## src/rtl/intr_ctrl.sv

```systemverilog
// Interrupt controller: system registers plus the IDLE/PEND/FIRE/DRAIN sequencer that
// raises a one-cycle TAKE redirect and saves the context needed by RETI.
module intr_ctrl #(
  parameter int DBITS = 16,
  parameter int DRAIN = 3
) (
  input  logic             CLK,
  input  logic             INIT,
  input  logic [2:0]       IRQ,
  input  logic [DBITS-1:0] MPC,
  input  logic             SAFE,
  input  logic             RETI,
  input  logic             WSR,
  input  logic [2:0]       SREGNO,
  input  logic [DBITS-1:0] WDATA,
  output logic [DBITS-1:0] SREG_OUT,
  output logic             TAKE,
  output logic [DBITS-1:0] TARGET,
  output logic [DBITS-1:0] RETPC,
  output logic             IE,
  output logic             CM
);

  localparam int CW = (DRAIN > 1) ? $clog2(DRAIN) : 1;
  localparam logic [DBITS-1:0] RSVD_VAL = DBITS'(16'hFAFA);

  typedef enum logic [1:0] {S_IDLE, S_PEND, S_FIRE, S_DRAIN} state_t;

  state_t          state, state_nxt;
  logic [CW-1:0]   cnt, cnt_nxt;
  logic            capture;
  logic [1:0]      src_idx;
  logic            oie, om;
  logic [DBITS-1:0] sih, sra, sii, sr0, sr1;

  // Sequencer: detection, SAFE-gated firing, then a fixed quiet window.
  always_comb begin
    state_nxt = state;
    cnt_nxt   = cnt;
    capture   = 1'b0;
    case (state)
      S_IDLE:  if (IE && (IRQ != 3'b000) && !RETI) state_nxt = S_PEND;
      S_PEND: begin
        if (!IE || (IRQ == 3'b000)) begin
          state_nxt = S_IDLE;
        end else if (SAFE) begin
          state_nxt = S_FIRE;
          capture   = 1'b1;
        end
      end
      S_FIRE: begin
        state_nxt = S_DRAIN;
        cnt_nxt   = CW'(DRAIN - 1);
      end
      S_DRAIN: begin
        if (cnt == '0) state_nxt = S_IDLE;
        else           cnt_nxt   = cnt - CW'(1);
      end
      default: state_nxt = S_IDLE;
    endcase
  end

  always_ff @(posedge CLK or posedge INIT) begin
    if (INIT) begin
      state <= S_IDLE;
      cnt   <= '0;
    end else begin
      state <= state_nxt;
      cnt   <= cnt_nxt;
    end
  end

  assign TAKE = (state == S_FIRE);

  // Timer has highest priority, switches lowest.
  always_comb begin
    if (IRQ[0])      src_idx = 2'd0;
    else if (IRQ[1]) src_idx = 2'd1;
    else             src_idx = 2'd2;
  end

  // Later assignments win: RETI restore, then WSR, then the interrupt capture.
  always_ff @(posedge CLK or posedge INIT) begin
    if (INIT) begin
      IE  <= 1'b0;
      oie <= 1'b0;
      CM  <= 1'b1;
      om  <= 1'b0;
      sih <= '0;
      sra <= '0;
      sii <= '0;
      sr0 <= '0;
      sr1 <= '0;
    end else begin
      if (RETI) begin
        IE <= oie;
        CM <= om;
      end
      if (WSR) begin
        case (SREGNO)
          3'd0: {om, CM, oie, IE} <= WDATA[3:0];
          3'd1: sih <= WDATA;
          3'd2: sra <= WDATA;
          3'd3: sii <= WDATA;
          3'd6: sr0 <= WDATA;
          3'd7: sr1 <= WDATA;
          default: ;
        endcase
      end
      if (capture) begin
        sra <= MPC;
        sii <= DBITS'(src_idx);
        oie <= IE;
        IE  <= 1'b0;
        om  <= CM;
        CM  <= 1'b1;
      end
    end
  end

  always_comb begin
    SREG_OUT = RSVD_VAL;
    case (SREGNO)
      3'd0: SREG_OUT = {{(DBITS-4){1'b0}}, om, CM, oie, IE};
      3'd1: SREG_OUT = sih;
      3'd2: SREG_OUT = sra;
      3'd3: SREG_OUT = sii;
      3'd6: SREG_OUT = sr0;
      3'd7: SREG_OUT = sr1;
      default: SREG_OUT = RSVD_VAL;
    endcase
  end

  assign TARGET = sih;
  assign RETPC  = sra;

endmodule

```

## config.mk

```make
export PLATFORM = asap7
export DESIGN_NAME = intr_ctrl
export DESIGN_NICKNAME = d
export VERILOG_FILES = /design/src/rtl/intr_ctrl.sv
export SDC_FILE = /design/constraint.sdc
export NUM_CORES = 1
export LEC_CHECK = 0
export ABC_AREA = 1
export BUFFER_PORTS_ARGS = -buffer_cell BUFx3_ASAP7_75t_R
export CAP_MARGIN = 10
export CORE_MARGIN = 2
export CORE_UTILIZATION = 40
export CORNER = WC
export CTS_CLUSTER_DIAMETER = 15
export CTS_CLUSTER_SIZE = 16
export DETAILED_ROUTE_END_ITERATION = 10
export PLACE_DENSITY = 0.68
export SETUP_SLACK_MARGIN = 40.0
export SYNTH_ARGS = -nofsm -noshare
export SYNTH_HDL_FRONTEND = slang
export SYNTH_SLANG_ARGS = --single-unit
```

## constraint.sdc

```tcl
# times in ps, capacitances in fF
create_clock -name CLK -period 1090 [get_ports CLK]
set_input_delay 163.5 -clock CLK [delete_from_list [all_inputs] [get_ports CLK]]
set_output_delay 163.5 -clock CLK [all_outputs]
set_load 0.5 [all_outputs]
```

==> summary.txt, run 1 <==
Worst setup path
  • Most common cell on crit path: BUFx3
  • Crit path max-delay cell type: AND3x1
  • CP Data Required Time: 927 ps
  • Crit path max-delay family: simple AND/OR/NAND/NOR gates
  • Endpoint class of the critical path: primary output
  • Critical path's largest stage delay: 143 ps
  • Arr. time, crit path: 551 ps
  • Max FO, Critical Path: 14
  • Worst path bufs/invs: 4
  • Setup CP Type: in2out
  • Startpoint Class: input pin
  • Worst path cell trace: BUFx3 -> INVx3 -> AND3x1 -> INVx1 -> OA22x2 -> NAND2x1 -> BUFx3

Clocking
  • Setup bufs post-CTS: 0
  • Htree depth: 3
  • Clock sink total: 88
  • Worst-Skew Late Latency: 97 ps
  • TritonCTS Buffers: 9
  • Post_cts resized: 0
  • Clk slew on worst S/H paths: 42 ps
  • CTS tree: built
  • Clk buf depth: 2
  • CTS root buffer: BUFx4
  • Hold buffers post-CTS: 0

STA
  • Hold Vio Cnt, Final: 0
  • Final Max Slew Viols: 0
  • Final setup TNS: 0 ps
  • RSZ-0062 raised after global routing: no
  • Fmax: 1400 MHz
  • Minimum clock period: 714 ps
  • Worst-Margin Slew: ~270 ps
  • Slew HR: 15.9%
  • Worst setup margin: 376 ps
  • Final setup viols: 0
  • Fin crit share: between 60% and 70%
  • Worst Skew: 6.93 ps

Route
  • DRT iter0 DRCs: 95
  • DRC viols: 0
  • Routed Antenna Nets: 0
  • Routed vias/inst: roughly 6.6
  • Vias: 5557
  • M4 WL: 165 um
  • WL/cell: 2.19 um
  • Wl on M2: around 710 um
  • Drt total wl: 1850 um
  • Drt first pass iters: 4
  • Routed wl M3: 904 um

Finish
  • NumNets Final: 785
  • FILL cells: 975
  • Non-filler instance count after layout: 847
  • Layout area overhead: 18.4%
  • Ant diodes: 0
  • Final core utilization: 49.0%
  • Share of cells above drive strength 1: a little over a fifth
  • Most common cell after layout, fill and taps aside: INVx1
  • Commonest cells after routing, fill and taps aside: 96 x INVx1, 93 x BUFx3, 88 x DFFASRHQNx1, 88 x TIEHIx1, 81 x NAND2x1

Power and ir drop
  • Static Leak: ~830 nW
  • Pwr dens: 3040 nW/um^2
  • Maximum vdd drop: 735 uV

Yosys
  • Post-synthesis register bit count: 88
  • Syn_area_per_cell: 0.135 um^2
  • Yosys warnings: 1
  • Netlist cell types: 30
  • Post-Synthesis Cells: 571
  • Seq/Total Area, Yosys: 43.2%
  • Mapped Area: just under 80 um^2

Floorplan
  • Core area: between 150 and 200 um^2
  • I/O pins: between 90 and 100
  • Initial Util: between 40 and 50%
  • Die area: 320 um^2
  • DIE HEIGHT: approximately 18 um
  • Cell Rows: 50
  • Die width: 17.9 um

Place
  • Detailed placement HPWL: 1340 um
  • Place WS: roughly 380 ps
  • Dpl cells: 831
  • GP Congestion: 0.554
  • PortBufs: 93

Hold path
  • Worst min path class: reg2reg

GRT
  • Vias in the first global route: 5183
  • Total GRT Usage: 7.05%
  • First-pass GRT wire length: 2850 um
  • Remaining global-route overflow: 0
  • Largest net degree at the start of global routing: 58

Job
  • Max_cap viols: 0

Outcome
  • Status: completed
==> cell usage after synthesis <==
| cell | instances | area, um^2 |
|---|---|---|
| NOR2x1 | 75 | 6.56 |
| AO21x1 | 50 | 4.37 |
| AOI22x1 | 21 | 3.06 |
| AOI211x1 | 1 | 0.175 |
| NOR2x2 | 1 | 0.146 |
| OAI21x1 | 35 | 4.08 |
| AND2x2 | 12 | 1.05 |
| OR3x1 | 1 | 0.0875 |
| AO31x2 | 1 | 0.233 |
| BUFx4f | 4 | 0.467 |
| BUFx3 | 9 | 0.787 |
| NOR3x1 | 3 | 0.481 |
| DFFASRHQNx1 | 88 | 33.4 |
| NAND3x1 | 9 | 1.44 |
| INVx3 | 3 | 0.219 |
| NAND3x2 | 1 | 0.292 |
| NAND2x2 | 5 | 0.729 |
| NAND2x1 | 81 | 7.09 |
| OA21x2 | 11 | 1.12 |
| OA22x2 | 3 | 0.437 |
| OR2x2 | 1 | 0.0875 |
| AOI21x1 | 24 | 2.80 |
| OAI22x1 | 1 | 0.146 |
| INVx1 | 97 | 4.24 |
| TIEHIx1 | 1 | 0.0437 |
| INVx2 | 8 | 0.467 |
| BUFx2 | 9 | 0.656 |
| BUFx6f | 5 | 0.729 |
| AND3x1 | 3 | 0.262 |
| AOI221x1 | 8 | 1.63 |
==> flip-flops by register name, summed over array words and instances (netlist names) <==
signal	flops
sii	16
sr0	16
TARGET	16
CM	1
IE	1
om	1
oie	1
RETPC	16
state	2
sr1	16
cnt	2
==> area by class of cell <==
| class | count | area [um^2] | share of cell area, % |
|---|---|---|---|
| clock buffers | 11 | 1.06 | 1.16 |
| tie cells | 88 | 3.85 | 4.21 |
| flip-flops and latches | 88 | 33.4 | 36.5 |
| inverters | 108 | 4.97 | 5.43 |
| well taps | 100 | 2.92 | 3.19 |
| clock inverters | 5 | 0.394 | 0.430 |
| multi-input cells | 347 | 36.3 | 39.7 |
| repair buffers | 100 | 8.65 | 9.45 |
==> final timing paths <==
kind / depth (start not counted) / from / slack, ps / endpoint
hold / removal: 1 / oie / 92 / oie
setup reg to reg: 7 / IE / 489 / sii[1]
setup / recovery: 7 / SREGNO[2] / 376 / SREG_OUT[8]
max in group asynchronous: 3 / INIT / 778 / RETPC[15]
hold reg to reg: 1 / oie / 92 / oie
min in group asynchronous: 2 / INIT / 101 / sr0[7]
==> cell families after synthesis <==
kind of cell,synth area share (%)
simple gates,23.6
other cells,0.0566
flops,43.2
compound gates,23.4
buf+inv,9.79
==> per-stage QoR <==
step / area (um^2) / hold slack, ps / power [W]
6_report: 91.5 / 92.2 / 0.000278
5_1_grt: 91.5 / 86.4 / 0.000291
4_1_cts: 91.5 / 89.7 / 0.000281
3_5_place_dp: 90.0 / 92.9 / 0.000241
3_3_place_gp: 90.0 / 91.7 / 0.000239
2_1_floorplan: 81.1 / 86.7 / 0.000204
==> where the power goes <==
| part | total, W | leakage [nW] | internal [W] | switching (W) |
|---|---|---|---|---|
| clock | 0.0000408 | 22.7 | 0.0000147 | 0.0000261 |
| combinational | 0.000123 | 597 | 0.0000538 | 0.0000687 |
| sequential | 0.000114 | 207 | 0.000103 | 0.0000112 |
| total | 0.000278 | 826 | 0.000171 | 0.000106 |
==> per-layer routing <==
metal	track usage, %	share of wire [%]
M4	2.11	8.9
M3	14.0	49
M2	15.8	38
M5	2.46	4.2
M7	0	0
M6	0	0
No activity file was read; power rests on OpenSTA's default activity.
==> inputs of run 2 (changes only) <==
- PLACE_DENSITY: 0.68 -> 0.7
- clock period: 1090 -> 640 ps (I/O delays scaled with it)
==> run 2 against run 1 <==
Compared with the run above:
- via count increased by 1.4%
- register-to-register slack got worse by 320 ps
- clock power rose by 82%
- worst setup slack lost 280 ps
- hold slack got worse by 67 ps
- sequential share of layout area is 0.32 points lower
- cell area increased by 0.89%
- sequential cell count is the same
- utilization increased by 0.44 points
- non-clock buffer count up 6
- count of clock-buffer cells in the layout up 1
- die area is the same
- highest routed layer unchanged
==> summary.txt, run 2 (synthesized netlist as in run 1, its figures left out) <==
Finish
  • Share of cells above drive strength 1: 22.4% (was 21.8%)
  • Commonest cells after routing, fill and taps aside: 96 x INVx1, 96 x BUFx3, 88 x DFFASRHQNx1, 88 x TIEHIx1, 81 x NAND2x1 (was 96 x INVx1, 93 x BUFx3, 88 x DFFASRHQNx1, 88 x TIEHIx1, 81 x NAND2x1)
  • Layout area overhead: 19.5% (was 18.4%)
  • Ant diodes: 0 (unchanged)
  • FILL cells: 980 (was 975)
  • Non-filler instance count after layout: 853 (was 847)
  • Design Area, Final: 92.3 um^2 (was 91.5 um^2)
  • NumNets Final: 791 (was 785)

Hold path
  • Worst min path class: in2reg (was reg2reg)
  • Hold path start: MPC[1] (was oie)

GRT
  • GRT busiest layer: M2 (unchanged)
  • GRT M3 Usage: 14.0% (unchanged)
  • Largest net degree at the start of global routing: 58 (unchanged)
  • Vias in the first global route: 5259 (was 5183)
  • M2 Usage GRT: 15.3% (was 15.8%)
  • M4 Use GR: 2.51% (was 2.11%)
  • Remaining global-route overflow: 0 (unchanged)
  • First-pass GRT wire length: 2830 um (was 2850 um)
  • Total GRT Usage: 6.95% (was 7.05%)

STA
  • Minimum clock period: 542 ps
  • Final Max Slew Viols: 0 (unchanged)
  • Final setup TNS: 0 ps (unchanged)
  • Fin crit share: ~85%
  • Final setup viols: 0 (unchanged)
  • Fmax: 1840 MHz
  • RSZ-0062 raised after global routing: no (unchanged)
  • Worst-Margin Slew: 242 ps (was 269 ps)
  • Worst Skew: 7.13 ps (was 6.93 ps)
  • Slew HR: 24.3% (was 15.9%)
  • Hold Vio Cnt, Final: 0 (unchanged)

Clocking
  • Hold buffers post-CTS: 0 (unchanged)
  • TritonCTS Buffers: 9 (unchanged)
  • Setup bufs post-CTS: 0 (unchanged)
  • Clock sink total: 88 (unchanged)
  • Clk buf depth: 2 (unchanged)
  • CTS root buffer: BUFx4 (unchanged)
  • Post_cts resized: 0 (unchanged)
  • CTS tree: built (unchanged)
  • Clk slew on worst S/H paths: 42 ps (about the same)
  • Worst-Skew Late Latency: 96 ps (was 97 ps)
  • Htree depth: 3 (unchanged)

Worst setup path
  • Endpoint class of the critical path: primary output (unchanged)
  • CP startpoint: SREGNO[2] (unchanged)
  • R2r startpoint: state[0] (was IE)
  • Setup CP Type: in2out (unchanged)
  • Arr. time, crit path: 446 ps (was 551 ps)
  • CP Data Required Time: 544 ps (was 927 ps)
  • Worst reg-to-reg setup slack: 171 ps (was 489 ps)
  • Max FO, Critical Path: 9 (was 14)
  • Startpoint Class: input pin (unchanged)

Floorplan
  • Initial Util: 41.4% (unchanged)
  • Die width: 17.9 um (unchanged)
  • I/O pins: 94 (unchanged)
  • Core area: 187 um^2 (unchanged)
  • Die area: 320 um^2 (unchanged)
  • Cell Rows: 50 (unchanged)
  • DIE HEIGHT: 17.9 um (unchanged)

Route
  • Routed Antenna Nets: 0 (unchanged)
  • WL/cell: 2.15 um (was 2.19 um)
  • Routed vias/inst: 6.61 (was 6.56)
  • Drt total wl: 1830 um (was 1850 um)
  • DRC viols: 0 (unchanged)
  • Vias: 5636 (was 5557)
  • Drt first pass iters: 3 (was 4)
  • DRT iter0 DRCs: 69 (was 95)

Power and ir drop
  • Pwr Total: 0.000479 W (was 0.000278 W)
  • Maximum vdd drop: 1550 uV (was 735 uV)
  • Pwr dens: 5190 nW/um^2 (was 3040 nW/um^2)
  • Static Leak: 849 nW (was 826 nW)

Place
  • PortBufs: 93 (unchanged)
  • GP Congestion: 0.570 (was 0.554)
  • DP Area: 90.7 um^2 (was 90.0 um^2)
  • Detailed placement HPWL: 1380 um (was 1340 um)
  • Dpl cells: 837 (was 831)

Job
  • Max_cap viols: 0 (unchanged)

Outcome
  • Status: completed (unchanged)
[run 2: per-stage QoR]
stage	worst slack, ps	hold slack [ps]	util [%]
2_1_floorplan	238	86.7	-
5_1_grt	91.1	19.0	49.5
6_report	97.9	25.3	49.5
4_1_cts	102	22.7	49.5
3_5_place_dp	103	92.9	48.6
3_3_place_gp	109	92.1	48.6
[run 2: area by class of cell]
class / count / area [um^2] / area share, %
clock buffer: 12 / 1.27 / 1.37
clock inverter: 4 / 0.335 / 0.363
inverter: 108 / 4.97 / 5.39
multi-input combinational: 347 / 36.3 / 39.3
sequential: 88 / 33.4 / 36.1
tap: 100 / 2.92 / 3.16
tie: 88 / 3.85 / 4.17
timing repair buffer: 106 / 9.32 / 10.1
[run 2: power breakdown]
part	switching (W)	internal [W]	total, W
Clock	0.0000446	0.0000298	0.0000744
Combinational	0.000117	0.0000921	0.000210
Sequential	0.0000191	0.000175	0.000195
Total	0.000181	0.000297	0.000479
[run 2: critical path: stages]
cell	delay (ps)
BUFx3	33
INVx3	28
AND3x1	101
BUFx2	80
AOI221x1	37
NAND2x1	34
BUFx3	31
[run 2: routing by layer]
layer  wire (um)  share of wire [%]
M2           672                 37
M3           894                 49
M4           197                 11
M5            66                3.6
M6             0                  0
M7             0                  0
[run 2: worst paths after layout]
check,endpoint,cells after the start
worst min-delay path,RETPC[1],3
max in group asynchronous,RETPC[15],3
min in group asynchronous,sii[5],2
worst max-delay path,SREG_OUT[13],7
worst max register to register,sii[7],7
worst min register to register,oie,1
==> inputs of run 3 (changes only) <==
- clock period: 640 -> 470 ps (I/O delays scaled with it)
==> run 3 against run 2 <==
Compared with the run above:
- via count increased by 3.5%
- sequential cell count unchanged
- largest power group unchanged
- combinational power increased by 41%
- non-clock buffer count increased by 41
- cell area increased by 4.2%
- clock skew decreased by 0.70 ps
- hold slack got worse by 21 ps
- count of clock-buffer cells in the layout increased by 1
- clock power increased by 41%
- sequential power increased by 35%
- routed wire length increased by 3.2%
- critical path type unchanged
==> summary.txt, run 3 (synthesized netlist as in run 1, its figures left out) <==
GRT
  • Total GRT Usage: 7.09% (was 6.95%)
  • Vias in the first global route: 5419 (was 5259)
  • Largest net degree at the start of global routing: 51 (was 58)
  • First-pass GRT wire length: 2890 um (was 2830 um)
  • Remaining global-route overflow: 0 (unchanged)

Finish
  • Ant diodes: 0 (unchanged)
  • NumNets Final: 832 (was 791)
  • Non-filler instance count after layout: 893 (was 853)
  • FILL cells: 980 (unchanged)
  • Design Area, Final: 96.2 um^2 (was 92.3 um^2)
  • Layout area overhead: 24.5% (was 19.5%)
  • Share of cells above drive strength 1: 26.7% (was 22.4%)
  • Commonest cells after routing, fill and taps aside: 97 x BUFx3, 95 x INVx1, 88 x DFFASRHQNx1, 88 x TIEHIx1, 80 x NAND2x1 (was 96 x INVx1, 96 x BUFx3, 88 x DFFASRHQNx1, 88 x TIEHIx1, 81 x NAND2x1)
  • Most common cell after layout, fill and taps aside: BUFx3

Floorplan
  • Core area: 187 um^2 (unchanged)
  • Cell Rows: 50 (unchanged)
  • Die area: 320 um^2 (unchanged)
  • I/O pins: 94 (unchanged)
  • Initial Util: 41.4% (unchanged)
  • DIE HEIGHT: 17.9 um (unchanged)
  • Die width: 17.9 um (unchanged)

Worst setup path
  • Arr. time, crit path: 347 ps (was 446 ps)
  • Worst reg-to-reg setup slack: 60 ps (was 171 ps)
  • Startpoint Class: input pin (unchanged)
  • Most common cell on crit path: BUFx3 (unchanged)
  • Endpoint class of the critical path: primary output (unchanged)
  • Crit path max-delay cell type: BUFx5 (was AND3x1)
  • Setup CP Type: in2out (unchanged)
  • Max FO, Critical Path: 14 (was 9)
  • Critical path's largest stage delay: 56 ps (was 101 ps)
  • Crit path max-delay family: buffers and inverters (unchanged)
  • Worst path bufs/invs: 4 (unchanged)
  • CP Data Required Time: 400 ps (was 544 ps)
  • Worst path cell trace: BUFx3 -> INVx3 -> NOR2x1 -> BUFx5 -> AND2x2 -> AOI221x1 -> NAND2x1 -> BUFx3 (was BUFx3 -> INVx3 -> AND3x1 -> BUFx2 -> AOI221x1 -> NAND2x1 -> BUFx3)

STA
  • Fmax: 2390 MHz
  • Minimum clock period: ~420 ps
  • RSZ-0062 raised after global routing: no (unchanged)
  • Final Hold Slack: 4.21 ps (was 25.3 ps)
  • Final setup TNS: 0 ps (unchanged)
  • Worst-Margin Slew: 213 ps (was 242 ps)
  • Final setup viols: 0 (unchanged)
  • Slew HR: 33.5% (was 24.3%)
  • Final Max Slew Viols: 0 (unchanged)
  • Fin crit share: 88.9%
  • Hold Vio Cnt, Final: 0 (unchanged)
  • Worst Skew: 6.44 ps (was 7.13 ps)

Place
  • DP Area: 92.0 um^2 (was 90.7 um^2)
  • PortBufs: 93 (unchanged)
  • Detailed placement HPWL: 1440 um (was 1380 um)
  • Dpl cells: 848 (was 837)
  • GP Congestion: 0.565 (was 0.570)

Route
  • WL/cell: 2.12 um (was 2.15 um)
  • DRT iter0 DRCs: 131 (was 69)
  • Routed vias/inst: 6.53 (was 6.61)
  • DRC viols: 0 (unchanged)
  • Drt first pass iters: 4 (was 3)
  • Routed Antenna Nets: 0 (unchanged)
  • Vias: 5833 (was 5636)
  • Drt total wl: 1890 um (was 1830 um)

Power and ir drop
  • Pwr Total: 0.000666 W (was 0.000479 W)
  • Pwr dens: 6930 nW/um^2 (was 5190 nW/um^2)
  • Maximum vdd drop: 2300 uV (was 1550 uV)
  • Static Leak: 927 nW (was 849 nW)

Hold path
  • Worst min path class: in2reg (unchanged)

Outcome
  • Status: completed (unchanged)

Job
  • Max_cap viols: 0 (unchanged)

Clocking
  • CTS root buffer: BUFx4 (unchanged)
  • CTS tree: built (unchanged)
  • Clk buf depth: 2 (unchanged)
  • Worst-Skew Late Latency: 95 ps (was 96 ps)
  • Clk slew on worst S/H paths: 36 ps (was 42 ps)
  • TritonCTS Buffers: 9 (unchanged)
  • Clock sink total: 88 (unchanged)
  • Htree depth: 3 (unchanged)
run 3: changes by cell type in the layout (fill, tap and decap cells not counted), sizes merged:
cell,previous run,this run
INV,112,110
BUF,118,160
run 3: per-layer routing:
metal,global-route usage (%),up-vias,routed length (um)
M7,0,-,0
M6,0,0,0
M5,1.59,2,62
M4,2.59,65,192
M3,14.8,338,958
M2,15.3,3287,675
M1,-,2141,-
run 3: power by group:
| part | internal [W] | switching, W |
|---|---|---|
| logic | 0.000132 | 0.000165 |
| registers | 0.000239 | 0.0000248 |
| clock network | 0.0000481 | 0.0000572 |
run 3: worst reg2reg max path, stage delays in order, from the launching register on:
cell and delay, ps:
DFFASRHQNx1 115, NOR2x1 34, NAND2x1 30, NOR2x2 38, AOI21x1 29, BUFx6f 56, NAND2x1 56, OAI21x1 18
run 3: path summary, 6_finish.rpt:
| path | start | end | cells after the start |
|---|---|---|---|
| min | MPC[12] | RETPC[12] | 3 |
| min in group asynchronous | INIT | TARGET[5] | 3 |
| max in group asynchronous | INIT | sii[7] | 4 |
| max reg2reg | IE | sii[4] | 7 |
| max | SREGNO[2] | SREG_OUT[8] | 8 |
| min reg2reg | oie | oie | 1 |
run 3: stage by stage:
stage               util [%]  setup WS, ps
floorplan                  -          86.7
global placement        49.3          36.3
detailed placement      49.3          31.1
CTS                     50.6          39.6
global route            51.5          42.1
finish                  51.5          52.3
run 3: cell type report:
| cell class | count | area (um^2) | share of cell area, % |
|---|---|---|---|
| Inverter | 108 | 5.03 | 5.23 |
| Sequential cell | 88 | 33.4 | 34.7 |
| Multi-Input combinational cell | 347 | 36.4 | 37.9 |
| Tap cell | 100 | 2.92 | 3.03 |
| Clock buffer | 13 | 1.55 | 1.61 |
| Timing Repair Buffer | 147 | 12.9 | 13.4 |
| Tie cell | 88 | 3.85 | 4.00 |
| Clock inverter | 2 | 0.146 | 0.152 |
run 3: timing repair:
action	4_1_cts	5_1_grt
setup endpoints to repair	9	44
hold buffers	8	15
hold endpoints to repair	7	13
setup buffers	0	7
pin swaps	0	2
resized for setup	2	10
